$ cat config.mk
export PLATFORM = asap7
export DESIGN_NAME = hazard_ctrl
export DESIGN_NICKNAME = d
export VERILOG_FILES = /design/src/rtl/mips_hazard_pkg.sv /design/src/rtl/md_busy_counter.sv /design/src/rtl/hazard_ctrl.sv
export SDC_FILE = /design/constraint.sdc
export NUM_CORES = 1
export LEC_CHECK = 0
export BUFFER_PORTS_ARGS = -buffer_cell BUFx3_ASAP7_75t_R
export CAP_MARGIN = 40
export CORE_MARGIN = 1.2
export CORE_UTILIZATION = 49
export CORNER = WC
export CTS_CLUSTER_DIAMETER = 25
export CTS_CLUSTER_SIZE = 40
export DETAILED_ROUTE_END_ITERATION = 10
export GPL_ROUTABILITY_DRIVEN = 1
export GPL_TIMING_DRIVEN = 0
export PLACE_DENSITY_LB_ADDON = 0.12
export SLEW_MARGIN = 10
export SYNTH_ARGS = -nofsm -noshare
export SYNTH_HDL_FRONTEND = slang
export SYNTH_HIERARCHICAL = 1
export SYNTH_MINIMUM_KEEP_SIZE = 0
export SYNTH_SLANG_ARGS = --single-unit
$ cat constraint.sdc
# times in ps, capacitances in fF
create_clock -name clk -period 865 [get_ports clk]
set_clock_uncertainty 20 [all_clocks]
set_input_delay 216.25 -clock clk [delete_from_list [all_inputs] [get_ports clk]]
set_output_delay 216.25 -clock clk [all_outputs]
set_load 1 [all_outputs]
$ cat src/rtl/mips_hazard_pkg.sv
// Shared types for the MIPS pipeline hazard controller.
// Stage control bundles, hazard source tags, register index type.
package mips_hazard_pkg;

   typedef logic [4:0] reg_idx_t;

   typedef struct packed {
      logic en;
      logic flush;
   } pipe_ctrl_t;

   typedef enum logic [2:0] {
      HZ_NONE,
      HZ_MEM,
      HZ_BRANCH,
      HZ_LOADUSE,
      HZ_HILO
   } hazard_src_t;

   localparam pipe_ctrl_t CTRL_RUN    = '{en: 1'b1, flush: 1'b0};
   localparam pipe_ctrl_t CTRL_HOLD   = '{en: 1'b0, flush: 1'b0};
   localparam pipe_ctrl_t CTRL_BUBBLE = '{en: 1'b1, flush: 1'b1};
   localparam pipe_ctrl_t CTRL_KILL   = '{en: 1'b0, flush: 1'b1};

   function automatic logic reg_hit(
      input logic     uses,
      input reg_idx_t src,
      input reg_idx_t dst
   );
      return uses && (src == dst);
   endfunction

endpackage

$ cat src/rtl/md_busy_counter.sv
// HI/LO unit occupancy countdown.
// Loads (latency-1) on an accepted start, then counts down to zero.
module md_busy_counter
   import mips_hazard_pkg::*;
#(
   parameter int MUL_CYCLES = 4,
   parameter int DIV_CYCLES = 32,
   parameter int CNT_W      = $clog2(DIV_CYCLES + 1)
) (
   input  logic             clk,
   input  logic             reset,
   input  logic             start,
   input  logic             is_div,
   input  logic             hold_start,
   output logic             busy,
   output logic [CNT_W-1:0] cnt
);

   localparam logic [CNT_W-1:0] MUL_LD = CNT_W'(MUL_CYCLES - 1);
   localparam logic [CNT_W-1:0] DIV_LD = CNT_W'(DIV_CYCLES - 1);

   always_ff @(posedge clk) begin
      if (reset) begin
         cnt <= '0;
      end else if (start && !hold_start) begin
         cnt <= is_div ? DIV_LD : MUL_LD;
      end else if (cnt != '0) begin
         cnt <= cnt - 1'b1;
      end
   end

   assign busy = (cnt != '0);

endmodule

$ cat src/rtl/hazard_ctrl.sv
// Central stall/flush generator for the 5-stage MIPS pipeline.
// Define HAZARD_PERF_EN to add stall_cycles/flush_events counters.
module hazard_ctrl
   import mips_hazard_pkg::*;
#(
   parameter int MUL_CYCLES = 4,
   parameter int DIV_CYCLES = 32,
   parameter int CNT_W      = $clog2(DIV_CYCLES + 1)
) (
   input  logic        clk,
   input  logic        reset,
   input  reg_idx_t    id_rs,
   input  reg_idx_t    id_rt,
   input  logic        id_uses_rs,
   input  logic        id_uses_rt,
   input  logic        id_uses_hilo,
   input  logic        ex_mem_read,
   input  reg_idx_t    ex_rt,
   input  logic        ex_branch_taken,
   input  logic        ex_md_start,
   input  logic        ex_md_is_div,
   input  logic        dmem_wait,
   output logic        pc_en,
   output logic        ifid_en,
   output logic        ifid_flush,
   output logic        idex_en,
   output logic        idex_flush,
   output logic        exmem_en,
   output logic        exmem_flush,
   output logic        memwb_en,
   output logic        memwb_flush,
   output logic        md_busy
`ifdef HAZARD_PERF_EN
  ,output logic [31:0] stall_cycles,
   output logic [31:0] flush_events
`endif
);

   logic [CNT_W-1:0] md_cnt;
   logic             load_use;
   logic             hilo_stall;
   logic             hz_mem;
   logic             hz_br;
   logic             hz_lu;
   logic             hz_hl;
   hazard_src_t      src;
   pipe_ctrl_t       ifid;
   pipe_ctrl_t       idex;
   pipe_ctrl_t       exmem;
   pipe_ctrl_t       memwb;

   md_busy_counter #(
      .MUL_CYCLES (MUL_CYCLES),
      .DIV_CYCLES (DIV_CYCLES),
      .CNT_W      (CNT_W)
   ) u_md_cnt (
      .clk        (clk),
      .reset      (reset),
      .start      (ex_md_start),
      .is_div     (ex_md_is_div),
      .hold_start (dmem_wait),
      .busy       (md_busy),
      .cnt        (md_cnt)
   );

   assign load_use = ex_mem_read && (ex_rt != '0) &&
                     (reg_hit(id_uses_rs, id_rs, ex_rt) ||
                      reg_hit(id_uses_rt, id_rt, ex_rt));

   // an op issuing this cycle blocks a HI/LO reader before md_cnt loads
   assign hilo_stall = id_uses_hilo &&
                       (md_busy || (ex_md_start && !dmem_wait));

   assign hz_mem = dmem_wait;
   assign hz_br  = ex_branch_taken && !hz_mem;
   assign hz_lu  = load_use && !hz_mem && !ex_branch_taken;
   assign hz_hl  = hilo_stall && !hz_mem && !ex_branch_taken &&
                   !load_use;

   always_comb begin
      src = HZ_NONE;
      unique case (1'b1)
         hz_mem:  src = HZ_MEM;
         hz_br:   src = HZ_BRANCH;
         hz_lu:   src = HZ_LOADUSE;
         hz_hl:   src = HZ_HILO;
         default: src = HZ_NONE;
      endcase
   end

   always_comb begin
      pc_en = 1'b1;
      ifid  = CTRL_RUN;
      idex  = CTRL_RUN;
      exmem = CTRL_RUN;
      memwb = CTRL_RUN;
      if (reset) begin
         pc_en = 1'b0;
         ifid  = CTRL_KILL;
         idex  = CTRL_KILL;
         exmem = CTRL_KILL;
         memwb = CTRL_KILL;
      end else begin
         unique case (src)
            HZ_MEM: begin
               pc_en = 1'b0;
               ifid  = CTRL_HOLD;
               idex  = CTRL_HOLD;
               exmem = CTRL_HOLD;
               memwb = CTRL_BUBBLE;
            end
            HZ_BRANCH: begin
               ifid = CTRL_BUBBLE;
               idex = CTRL_BUBBLE;
            end
            HZ_LOADUSE, HZ_HILO: begin
               pc_en = 1'b0;
               ifid  = CTRL_HOLD;
               idex  = CTRL_BUBBLE;
            end
            default: ;
         endcase
      end
   end

   assign ifid_en     = ifid.en;
   assign ifid_flush  = ifid.flush;
   assign idex_en     = idex.en;
   assign idex_flush  = idex.flush;
   assign exmem_en    = exmem.en;
   assign exmem_flush = exmem.flush;
   assign memwb_en    = memwb.en;
   assign memwb_flush = memwb.flush;

   // a second HI/LO op can only issue once the previous one drained
   always_ff @(posedge clk) begin
      if (!reset && ex_md_start && !dmem_wait)
         assert (md_cnt == '0);
   end

`ifdef HAZARD_PERF_EN
   always_ff @(posedge clk) begin
      if (reset) begin
         stall_cycles <= '0;
         flush_events <= '0;
      end else begin
         if (!pc_en && (stall_cycles != '1))
            stall_cycles <= stall_cycles + 1'b1;
         if (ifid_flush && (flush_events != '1))
            flush_events <= flush_events + 1'b1;
      end
   end
`endif

endmodule

$ cat asap7_excerpts/config.mk
# From asap7/config.mk (excerpt)
# The design's config.mk overrides what is set with ?=.
export DONT_USE_CELLS          = *x1p*_ASAP7* *xp*_ASAP7*
export DONT_USE_CELLS          += SDF* ICG*
export IO_PLACER_H             ?= M4
export IO_PLACER_V             ?= M5
export PLACE_DENSITY ?= 0.60
export MIN_ROUTING_LAYER       ?= M2
export MIN_CLK_ROUTING_LAYER   ?= M4
export MAX_ROUTING_LAYER       ?= M7
$ cat asap7_excerpts/tech.lef
# From asap7/lef/asap7_tech_1x_201209.lef (excerpt)
LAYER M2
  TYPE ROUTING ;
  DIRECTION HORIZONTAL ;
  WIDTH 0.018 ;
  PITCH 0.045 0.036 ;
END M2
LAYER M3
  TYPE ROUTING ;
  DIRECTION VERTICAL ;
  PITCH 0.036 ;
  WIDTH 0.018 ;
END M3
LAYER M4
  TYPE ROUTING ;
  DIRECTION HORIZONTAL ;
  PITCH 0.048 ;
  WIDTH 0.024 ;
END M4
LAYER M5
  TYPE ROUTING ;
  DIRECTION VERTICAL ;
  PITCH 0.048 ;
  WIDTH 0.024 ;
END M5
LAYER M6
  TYPE ROUTING ;
  DIRECTION HORIZONTAL ;
  PITCH 0.064 ;
  WIDTH 0.032 ;
END M6
LAYER M7
  TYPE ROUTING ;
  DIRECTION VERTICAL ;
  PITCH 0.064 ;
  WIDTH 0.032 ;
  TYPE ROUTING ;
  DIRECTION VERTICAL ;
END M7
# From asap7/lef/asap7sc7p5t_28_R_1x_220121a.lef (excerpt)
SITE asap7sc7p5t
  CLASS CORE ;
  SIZE 0.054 BY 0.270 ;
END asap7sc7p5t
$ cat asap7_excerpts/setRC.tcl
# From asap7/setRC.tcl (excerpt)
# Resistance in kohm and capacitance in fF, per um of wire. Final timing uses extracted values instead.
set_layer_rc -layer M2 -resistance 4.62311E-02 -capacitance 1.84542E-01
set_layer_rc -layer M3 -resistance 3.63251E-02 -capacitance 1.53955E-01
set_layer_rc -layer M4 -resistance 2.03083E-02 -capacitance 1.89434E-01
set_layer_rc -layer M5 -resistance 1.93005E-02 -capacitance 1.71593E-01
set_layer_rc -layer M6 -resistance 1.18619E-02 -capacitance 1.76146E-01
set_layer_rc -layer M7 -resistance 1.25311E-02 -capacitance 1.47030E-01
set_wire_rc -signal -resistance 3.23151E-02 -capacitance 1.73323E-01
set_wire_rc -clock -resistance 5.13971E-02 -capacitance 1.44549E-01
$ cat asap7_excerpts/cells.lib
/* An excerpt, not the whole library; the values are those that the flow read. It holds, for a
   selection of cell families, the type with the most total area after synthesis (run 1). Some cells
   of the worst setup path after layout (run 1) are included. Some of that path's arcs have their
   delay table, with only the index points near the path's slews and loads. Of an arc's conditions,
   only those that set its delay on the path are kept. Units and nominal conditions, the same in
   each file, are given once. Everything else is left out. */
/* asap7/lib/NLDM/asap7sc7p5t_AO_RVT_SS_nldm_211120.lib.gz */
library (asap7sc7p5t_AO_RVT_SS_nldm_211120) {
  delay_model : table_lookup;
  capacitive_load_unit (1,ff);
  leakage_power_unit : "1pW";
  time_unit : "1ps";
  voltage_unit : "1V";
  nom_temperature : 100;
  nom_voltage : 0.63;
  operating_conditions (PVT_0P63V_100C) {
    process : 1;
    temperature : 100;
    voltage : 0.63;
  }
  lu_table_template (delay_template_7x7_x1) {
    variable_1 : input_net_transition;
    variable_2 : total_output_net_capacitance;
  }
  cell (AO21x1_ASAP7_75t_R) {
    area : 0.08748;
    leakage_power () {
      value : 1595.57;
    }
    pin (Y) {
      direction : output;
      function : "(A1 * A2) + (B)";
    }
    pin (A1) {
      direction : input;
      capacitance : 0.514506;
    }
    pin (A2) {
      direction : input;
      capacitance : 0.528252;
    }
    pin (B) {
      direction : input;
      capacitance : 0.529141;
    }
  }
  cell (AO32x1_ASAP7_75t_R) {
    area : 0.11664;
    pin (Y) {
      direction : output;
      function : "(A1 * A2 * A3) + (B1 * B2)";
      timing () {
        related_pin : "B1";
        timing_sense : positive_unate;
        timing_type : combinational;
        when : "(A1 * A2 * !A3 * B2)";
        cell_rise (delay_template_7x7_x1) {
          index_1 ("20, 40");
          index_2 ("1.44, 2.88");
          values ( \
            "43.8297, 54.2877", \
            "50.2219, 60.68" \
          );
        }
      }
    }
    pin (A1) {
      direction : input;
      capacitance : 0.466978;
    }
    pin (A2) {
      direction : input;
      capacitance : 0.382854;
    }
    pin (A3) {
      direction : input;
      capacitance : 0.431154;
    }
    pin (B1) {
      direction : input;
      capacitance : 0.415392;
    }
    pin (B2) {
      direction : input;
      capacitance : 0.373094;
    }
  }
  cell (AOI211x1_ASAP7_75t_R) {
    area : 0.17496;
    pin (Y) {
      direction : output;
      function : "(!A1 * !B * !C) + (!A2 * !B * !C)";
      timing () {
        related_pin : "A1";
        timing_sense : negative_unate;
        timing_type : combinational;
        cell_fall (delay_template_7x7_x1) {
          index_1 ("20, 40");
          index_2 ("0.72, 1.44");
          values ( \
            "23.917, 30.4087", \
            "29.0513, 35.7462" \
          );
        }
      }
    }
    pin (A1) {
      direction : input;
      capacitance : 0.760731;
    }
    pin (A2) {
      direction : input;
      capacitance : 0.842862;
    }
    pin (B) {
      direction : input;
      capacitance : 0.820116;
    }
    pin (C) {
      direction : input;
      capacitance : 0.904409;
    }
  }
}
/* asap7/lib/NLDM/asap7sc7p5t_INVBUF_RVT_SS_nldm_220122.lib.gz */
library (asap7sc7p5t_INVBUF_RVT_SS_nldm_211120) {
  lu_table_template (delay_template_7x7_x1) {
    variable_1 : input_net_transition;
    variable_2 : total_output_net_capacitance;
  }
  cell (BUFx3_ASAP7_75t_R) {
    area : 0.08748;
    pin (Y) {
      direction : output;
      function : "A";
      timing () {
        related_pin : "A";
        timing_sense : positive_unate;
        timing_type : combinational;
        cell_fall (delay_template_7x7_x1) {
          index_1 ("5, 10, 20, 40");
          index_2 ("1.44, 2.88");
          values ( \
            "24.8193, 28.1881", \
            "26.432, 29.8185", \
            "30.0864, 33.4763", \
            "37.0392, 40.4033" \
          );
        }
      }
    }
    pin (A) {
      direction : input;
      capacitance : 0.587707;
    }
  }
  cell (INVx1_ASAP7_75t_R) {
    area : 0.04374;
    leakage_power () {
      value : 707.158;
    }
    pin (Y) {
      direction : output;
      function : "!A";
    }
    pin (A) {
      direction : input;
      capacitance : 0.578766;
    }
  }
}
/* asap7/lib/NLDM/asap7sc7p5t_SEQ_RVT_SS_nldm_220123.lib */
library (asap7sc7p5t_SEQ_RVT_SS_nldm_220123) {
  cell (DFFHQNx1_ASAP7_75t_R) {
    area : 0.2916;
    leakage_power () {
      value : 3148.24;
    }
    pin (QN) {
      direction : output;
      function : "IQN";
    }
    pin (CLK) {
      direction : input;
      capacitance : 0.446638;
    }
    pin (D) {
      direction : input;
      capacitance : 0.524726;
    }
    ff (IQN,IQNN) {
      clocked_on : "CLK";
      next_state : "!D";
    }
  }
}
/* asap7/lib/NLDM/asap7sc7p5t_SIMPLE_RVT_SS_nldm_211120.lib.gz */
library (asap7sc7p5t_SIMPLE_RVT_SS_nldm_211120) {
  lu_table_template (delay_template_7x7_x1) {
    variable_1 : input_net_transition;
    variable_2 : total_output_net_capacitance;
  }
  cell (AND4x1_ASAP7_75t_R) {
    area : 0.10206;
    leakage_power () {
      value : 1383.4;
    }
    pin (Y) {
      direction : output;
      function : "(A * B * C * D)";
      timing () {
        related_pin : "D";
        timing_sense : positive_unate;
        timing_type : combinational;
        cell_rise (delay_template_7x7_x1) {
          index_1 ("10, 20");
          index_2 ("0.72, 1.44");
          values ( \
            "44.5257, 51.027", \
            "46.4281, 52.9465" \
          );
        }
      }
    }
    pin (A) {
      direction : input;
      capacitance : 0.553061;
    }
    pin (B) {
      direction : input;
      capacitance : 0.510941;
    }
    pin (C) {
      direction : input;
      capacitance : 0.507309;
    }
    pin (D) {
      direction : input;
      capacitance : 0.526481;
    }
  }
  cell (XNOR2x2_ASAP7_75t_R) {
    area : 0.16038;
    leakage_power () {
      value : 3279.96;
    }
    pin (Y) {
      direction : output;
      function : "(A * B) + (!A * !B)";
      timing () {
        related_pin : "A";
        timing_sense : negative_unate;
        timing_type : combinational;
        when : "!B";
        cell_rise (delay_template_7x7_x1) {
          index_1 ("10, 20");
          index_2 ("1.44, 2.88");
          values ( \
            "44.8623, 50.1019", \
            "47.3637, 52.6125" \
          );
        }
      }
    }
    pin (A) {
      direction : input;
      capacitance : 0.902191;
    }
    pin (B) {
      direction : input;
      capacitance : 0.858791;
    }
  }
}
# [Word level (Yosys, flattened, before mapping)]
# Index checks and enable logic that the tools add are counted.
[totals] inputBits=25 regBits=6 elab_cells=44 out_inout_bits=10
[op_classes] n_reduce_logical=22 n_mux=14 eq_ne=6 addsub=1
[ops] cell="$logic_and A1 B1 Y1" n=12
[ops] cell="$mux W6" n=2
[ops] cell="$pmux W3 S4" n=1
[ops] cell="$eq A5 B5 Y1" n=2
[ops] cell="$mux W2" n=5
[ops] cell="$pmux W2 S2" n=2
[ops] cell="$eq A3 B2 Y1 const B" n=2
[ops] cell="$reduce_bool A6 Y1" n=1
[ops] cell="$reduce_or A3 Y1" n=2
[ops] cell="$sub A6 B1 Y6 const B" n=1
[ops] cell="$mux W5" n=1
[ops] cell="$reduce_bool A5 Y1" n=1
[ops] cell="$eq A3 B1 Y1 const B" n=1
[ops] cell="$eq A3 B3 Y1 const B" n=1
[ops] cell="$logic_not A1 Y1" n=3
[ops] cell="$mux W1" n=3
[ops] cell="$logic_or A1 B1 Y1" n=2
[ops] cell="$reduce_bool A2 Y1" n=1

# [Depth between registers and ports, before layout]
# Gate-level depths: netlist (run 1).
[logic_depth] ltp_word=12 ltp_mapped=6 ltp_nobuf=5

# [Cells and area by module]
# The synthesis (run 1) kept the hierarchy.
[by_module_without_submodules] mod="md_busy_counter" instances=1 area_each_um2=4.986 seq_area_each_um2=1.750 cells_each=38
[by_module_without_submodules] mod="hazard_ctrl" instances=1 area_each_um2=3.514 seq_area_each_um2=0.000 cells_each=30

# [Worst setup path after synthesis (run 1)]
# OpenSTA, ideal clock, no wires.
[synth_timing] path_kind="input-to-output" from="input port ex_rt[4]" to="output port pc_en" slack_ps=211.8 stages=5 t_arrival_ps=416.9 path_cell_list="XNOR2x2 AND4x1 AO32x1 AOI211x1 BUFx2"
[synth_between] elab_chain_len=11 word_cells_on_any_way=19
[synth_rtl] element="from (decl)" line_no="hazard_ctrl.sv:18" text="input reg_idx_t ex_rt,"
[synth_rtl] element="$eq A5 B5 Y1" line_no="mips_hazard_pkg.sv:30" text="return uses && (src == dst);"
[synth_rtl] element="$logic_and A1 B1 Y1" line_no="mips_hazard_pkg.sv:30"
[synth_rtl] element="$logic_or A1 B1 Y1" line_no="hazard_ctrl.sv:67" text="(reg_hit(id_uses_rs, id_rs, ex_rt) ||"
[synth_rtl] element="$logic_and A1 B1 Y1 *" line_no="hazard_ctrl.sv:66" text="assign load_use = ex_mem_read && (ex_rt != '0) &&"
[synth_rtl] element="$logic_not A1 Y1 / $logic_and A1 B1 Y1 (equally long branches)" line_no="hazard_ctrl.sv:78, hazard_ctrl.sv:76"
[synth_rtl] element="$logic_and A1 B1 Y1, on equally long branches" line_no="hazard_ctrl.sv:77, hazard_ctrl.sv:76"
[synth_rtl] element="$pmux W3 S4 *" line_no="hazard_ctrl.sv:82" text="unique case (1'b1)"
[synth_rtl] element="$eq A3 B1 Y1 (tied with other cells)" line_no="hazard_ctrl.sv:104" text="unique case (src)"
[synth_rtl] element="$reduce_or A3 Y1 (no line) *"
[synth_rtl] element="$mux W1 *" line_no="hazard_ctrl.sv:104"
[synth_rtl] element="$mux W1 *" line_no="hazard_ctrl.sv:97" text="if (reset) begin"
[synth_rtl] element="to (decl)" line_no="hazard_ctrl.sv:23" text="output logic pc_en,"
# Every way passes the cells marked *; elsewhere a longest branch is shown, timed or not.

# [Worst setup path after layout (run 1)]
# Ends and elaborated chain as after synthesis.

# [Use of the excerpt's cells after synthesis (run 1)]
[synth_cells_by_type] cell_type="XNOR2x2" n=11 area_um2=1.764
[synth_cells_by_type] cell_type="DFFHQNx1" n=6 area_um2=1.750
[synth_cells_by_type] cell_type="AND4x1" n=7 area_um2=0.714
[synth_cells_by_type] cell_type="INVx1" n=13 area_um2=0.569
[synth_cells_by_type] cell_type="AO21x1" n=4 area_um2=0.350
[synth_cells_by_type] cell_type="AOI211x1" n=2 area_um2=0.350
[synth_cells_by_type] cell_type="AO32x1" n=2 area_um2=0.233
[synth_cells_by_type] cell_type="BUFx3" n=1 area_um2=0.087
[synth_cells_by_type] cell_type="other types (15)" n=22 area_um2=2.683
[synth_cells_by_type] cell_type="all cells" n=68 area_um2=8.500

# [Slew, load and delay along the final worst setup path (run 1)]
# Loads are pin plus wire capacitance. Wire resistance can move a delay away from a plain table lookup.
[layout_path_start] path_kind="input-to-output" port_arrival_ps=216.2
[layout_arcs] cell_type="BUFx3" pins="A -> Y" edge_in_out="fall -> fall" input_wire_delay_ps=0.0 in_slew_ps=0.1 load_cap_fF=2.55 cell_delay_ps=25.8
[layout_arcs] cell_type="XNOR2x2" pins="A -> Y" edge_in_out="fall -> rise" input_wire_delay_ps=0.2 in_slew_ps=16.2 load_cap_fF=0.59 cell_delay_ps=43.3
[layout_arcs] cell_type="AND4x1" pins="D -> Y" edge_in_out="rise -> rise" input_wire_delay_ps=0.0 in_slew_ps=13.7 load_cap_fF=0.77 cell_delay_ps=45.6
[layout_arcs] cell_type="AO32x1" pins="B1 -> Y" edge_in_out="rise -> rise" input_wire_delay_ps=0.1 in_slew_ps=23.2 load_cap_fF=1.75 cell_delay_ps=47.0
[layout_arcs] cell_type="AOI211x1" pins="A1 -> Y" edge_in_out="rise -> fall" input_wire_delay_ps=0.1 in_slew_ps=35.3 load_cap_fF=1.21 cell_delay_ps=32.4
[layout_arcs] cell_type="BUFx2" pins="A -> Y" edge_in_out="fall -> fall" input_wire_delay_ps=0.1 in_slew_ps=40.7 load_cap_fF=0.60 cell_delay_ps=37.5
[layout_arcs] cell_type="BUFx3" pins="A -> Y" edge_in_out="fall -> fall" input_wire_delay_ps=0.0 in_slew_ps=11.4 load_cap_fF=1.14 cell_delay_ps=26.2
[layout_path_end] t_arrival_ps=474.7 required_time_ps=628.8 slack_ps=154.1

==> results of run 1 <==
-- metrics by stage --
stage                     area (um^2)  instances  utilization (%)
after floorplan                  8.37         65                -
after global placement           12.2        127             79.4
after detailed placement         12.2        127             79.4
after CTS                        12.4        130             80.9
after global routing             12.4        130             80.9
final                            12.4        130             80.9
-- power by group through the flow --
stage                     Clock (mW)  Combinational [mW]  Sequential (mW)
after CTS                    0.00497              0.0170           0.0104
after floorplan                    0              0.0119           0.0104
after global placement             0              0.0166           0.0105
final                        0.00492              0.0169           0.0105
after detailed placement           0              0.0169           0.0106
after global routing         0.00539              0.0178           0.0105
-- routing by layer --
metal	wire length, um	global-route usage [%]	vias to the layer above
M7	0	0	-
M6	0	0	0
M5	19	3.59	0
M4	26	4.60	18
M3	79	10.3	55
M2	62	9.94	359
M1	-	-	302
-- worst paths after layout --
check / slack (ps) / from / cells after the start / to
worst min register to register: 108 / u_md_cnt/cnt[5]$_SDFFE_PP0P_ / 2 / u_md_cnt/cnt[5]$_SDFFE_PP0P_
worst max register to register: 548 / u_md_cnt/cnt[1]$_SDFFE_PP0P_ / 4 / u_md_cnt/cnt[2]$_SDFFE_PP0P_
worst min-delay path: 108 / u_md_cnt/cnt[5]$_SDFFE_PP0P_ / 2 / u_md_cnt/cnt[5]$_SDFFE_PP0P_
worst max-delay path: 154 / ex_rt[4] / 7 / pc_en
-- tightest hold or removal path, stage by stage (launching register included) --
cell      delay (ps)
DFFHQNx1         102
INVx1             20
AND4x1            26
-- cell type report --
cell class,instances,area (um^2)
multi-input combinational,45,5.88
sequential,6,1.75
clock buffer,3,0.219
inverter,10,0.437
timing repair buffer,34,2.97
fill,79,2.93
tap,28,0.816
buffer,4,0.306
==> impl_metrics.yaml, run 1 <==
pwr:
  p_sw_share_pct: 31.5
  leakage_nw: 138
  seq_power_share_pct: 32.4
  power.density_nw_per_um2: 2610
  power_mw: 0.0323
  combPwrFrac_pct: 52.4
  p_int_mw: 0.0220
  power.switching_mw: 0.0102
  vdd_drop_max_mv: 0.727
  pwr-share-clk_pct: 15.2
floorplanning:
  die_area_um2: 42.7
  die_w_um: 6.53
  rows: 14
  die_h_um: 6.53
  ios: 35
  initial_core_util_pct: 54.7
  coreArea_um2: 15.3
run:
  max_cap_violations: 0
clock_tree:
  clkSinkCount: 6
  numCtsBuffers: 3
  cts_setup_buffers: 0
  cts.reportedPaths.clkPinSlew_ps: 20
  cts.path.max_buffers: 2
  cts_resized: 0
  clk_latency_ps: 53
  cts_hold_repair.buffers: 0
  clockRootBuffer: "BUFx2"
  cts_tree: "done"
  htreeDepth: 1
sta:
  fin_crit_ps: 711
  hold_viol: 0
  setup_violations: 0
  worst_pin_slew_ps: 89.7
  maxSlewViolCount: 0
  clock.fmax_mhz: 1410
  rsz0062_at_grt: "false"
  layout_setup_ws_ps: 154
  max_slew_margin_pct: 72.0
  fin_hold_ws_ps: 108
  finalSetupTns_ps: 0
  period_share_pct: 82.2
worst_setup_path:
  cp_num_buf_inv: 3
  cp-start-kind: "input pin"
  cpMostUsedCell: "BUFx3"
  cp.required_ps: 629
  crit_type: "in -> out"
  slowest_stage: "AO32x1"
  slowest_delay_ps: 47
  crit_family: "buffers and inverters"
  path_cells: "BUFx3, XNOR2x2, AND4x1, AO32x1, AOI211x1, BUFx2, BUFx3"
  crit_path_end_kind: "output port"
  cp_data_arrival_time_ps: 475
  crit_fanout: 3
finish:
  top_register: "u_md_cnt/cnt"
  fin_nets: 129
  largest_reg_flops: 6
  drive_gt1_share_pct: 58.8
  layout_commonest_cell: "BUFx3"
  syn_to_final_growth_pct: 47.9
  layout_common_cells: "BUFx3, XNOR2x2, INVx1, AND4x1"
  antenna_cells: 0
  top_regs: "u_md_cnt/cnt: 6 flops"
place:
  placement.io_buffers: 34
  place_ws_ps: 155
  hpwl_um: 171
  gp_congestion: 0.507
synth:
  synth_area_um2: 8.37
  avgSynthCellArea_um2: 0.129
  synth_nets: 90
  yosys_warnings: 33
  synth_cells: 65
drt:
  drtIter0Drc: 22
  vias: 734
  ant_nets: 0
  vias_per_cell: 5.65
  drtPass1Iterations: 2
  route.detailed.drc: 0
  routedWlPerCell_um: 1.45
  drt-total-wl_um: 188
global_routing:
  grt-ovfl-total: 0
  grt_first_pass_wirelength_um: 302
  grt_pass1_vias: 750
  grt_use_total_pct: 5.72
  grt_max_degree: 9
status:
  status: "finished clean"
min_path:
  min_path_type: "reg -> reg"
No activity file was read; power rests on OpenSTA's default activity.
==> inputs of run 2 (changes only) <==
Settings changed: CORE_UTILIZATION 49 to 45.
Clock period 865 ps to 680 ps, I/O delays scaled along.
==> run 2 against run 1 <==
Combinational power up 26%. Final area up 0.47%. Clock power up 31%. Setup slack worse by 93 ps. Register-to-register slack worse by 170 ps. Critical path depth unchanged. Count of clock-buffer cells in the layout unchanged. Critical path type unchanged. Via count down 1.4%. Routed wire length down 1.1%. Worst hold slack better by 0.63 ps.
==> impl_metrics.yaml, run 2 (synthesis results as in run 1) <==
sta:
  fin_crit_ps: 619
  rsz0062_at_grt: "false"
  maxSlewViolCount: 0
  clock.fmax_mhz: 1620
  max_slew_margin_pct: 71.6
  worst_pin_slew_ps: 90.7
  setup_violations: 0
  finalSetupTns_ps: 0
  hold_viol: 0
  period_share_pct: 91.0
worst_setup_path:
  r2r_setup_slack_ps: 376
  r2r-end: "u_md_cnt/cnt[2]$_SDFFE_PP0P_"
  crit_family: "buffers and inverters"
  crit_type: "in -> out"
  cp_data_arrival_time_ps: 429
  cp.required_ps: 490
  cp-start-kind: "input pin"
  worstRegToRegCells: 4
  slowest_delay_ps: 47
  crit_path_end_kind: "output port"
  rr_startpoint: "u_md_cnt/cnt[0]$_SDFFE_PP0P_"
  slowest_stage: "AO32x1"
  crit_fanout: 3
  path_cells: "BUFx3, XNOR2x2, AND4x1, AO32x1, AOI211x1, BUFx2, BUFx3"
  cp_num_buf_inv: 3
  cpMostUsedCell: "BUFx3"
drt:
  vias: 724
  routedWlPerCell_um: 1.41
  drtIter0Drc: 4
  route.detailed.drc: 0
  wl_m4_um: 23
  m2Wirelength_um: 60
  ant_nets: 0
  m3WireLength_um: 76
  drt-total-wl_um: 186
  vias_per_cell: 5.48
  drtPass1Iterations: 2
finish:
  syn_to_final_growth_pct: 48.6
  drive_gt1_share_pct: 58.8
  top_regs: "u_md_cnt/cnt: 6 flops"
  layout_commonest_cell: "BUFx3"
  fin_nets: 129
  antenna_cells: 0
  layout_common_cells: "BUFx3, XNOR2x2, INVx1, AND4x1"
  fillers: 97
  top_register: "u_md_cnt/cnt"
  largest_reg_flops: 6
  fin_util_pct: 72.0
clock_tree:
  cts_setup_buffers: 0
  clockRootBuffer: "BUFx2"
  cts_tree: "done"
  htreeDepth: 1
  cts_resized: 0
  cts_hold_repair.buffers: 0
  clk_latency_ps: 53
  clkSinkCount: 6
  cts.reportedPaths.clkPinSlew_ps: 18
  numCtsBuffers: 3
  cts.path.max_buffers: 2
floorplanning:
  die_w_um: 6.71
  coreArea_um2: 17.3
  die_area_um2: 45.1
  initial_core_util_pct: 48.4
  rows: 15
  die_h_um: 6.71
  ios: 35
pwr:
  p_int_mw: 0.0280
  power.density_nw_per_um2: 3300
  power.switching_mw: 0.0129
  seq_power_share_pct: 32.4
  leakage_nw: 138
  combPwrFrac_pct: 51.9
  p_sw_share_pct: 31.5
  pwr-share-clk_pct: 15.7
  vdd_drop_max_mv: 1.16
  power_mw: 0.0411
place:
  hpwl_um: 167
  gp_congestion: 0.472
  placement.io_buffers: 34
global_routing:
  grt_use_total_pct: 5.23
  grt_max_degree: 9
  grt-ovfl-total: 0
  grt_first_pass_wirelength_um: 289
  grt_pass1_vias: 735
min_path:
  holdCritStartpoint: "u_md_cnt/cnt[5]$_SDFFE_PP0P_"
  hold_end: "u_md_cnt/cnt[5]$_SDFFE_PP0P_"
  min_path_type: "reg -> reg"
  hold_depth: 2
status:
  status: "finished clean"
run:
  max_cap_violations: 0
## run 2: routing by layer
layer / vias up / GRT usage [%] / part of all wire (%)
M7: - / 0 / 0
M5: 0 / 3.29 / 13
M3: 47 / 9.62 / 41
M1: 301 / - / -
M4: 20 / 3.69 / 12
M6: 0 / 0 / 0
M2: 356 / 9.43 / 32
## run 2: worst reg2reg max path, delay by kind of cell (launching register included)
kind,cells,stage delay [ps]
and+or+nand+nor,2,107
buffers and inverters,1,28
AOI/OAI and AO/OA,1,45
DFF,1,101
## run 2: worst max-delay path by stage
stage,cells past startpoint,endpoint,startpoint,slack [ps]
floorplan,5,pc_en,ex_rt[4],119
detailed placement,7,pc_en,ex_rt[4],62
global route,7,pc_en,u_md_cnt/cnt[0]$_SDFFE_PP0P_,42
global placement,7,pc_en,ex_rt[4],63
finish,7,pc_en,ex_rt[4],61
CTS,7,pc_en,u_md_cnt/cnt[1]$_SDFFE_PP0P_,58
## run 2: through the flow
step	instances	instance area, um^2	hold slack [ps]	setup WS [ps]
finish	132	12.4	109	61.5
global route	132	12.4	115	41.8
CTS	132	12.4	108	58.5
detailed placement	129	12.2	106	61.6
global placement	129	12.2	106	63.2
floorplan	65	8.37	99.9	119
## run 2: power by group through the flow
stage	combinational, mW	sequential, mW	clock, mW
6_report	0.0213	0.0133	0.00644
5_1_grt	0.0223	0.0134	0.00687
4_1_cts	0.0214	0.0133	0.00644
3_5_place_dp	0.0214	0.0135	0
3_3_place_gp	0.0211	0.0134	0
2_1_floorplan	0.0151	0.0133	0
## run 2: final cells by class
| class | count | area, um^2 | area share [%] |
|---|---|---|---|
| multi-input combinational | 45 | 5.88 | 47.2 |
| timing repair buffer | 34 | 2.97 | 23.9 |
| sequential | 6 | 1.75 | 14.1 |
| tap | 30 | 0.875 | 7.03 |
| inverter | 10 | 0.437 | 3.52 |
| buffer | 4 | 0.306 | 2.46 |
| clock buffer | 3 | 0.219 | 1.76 |
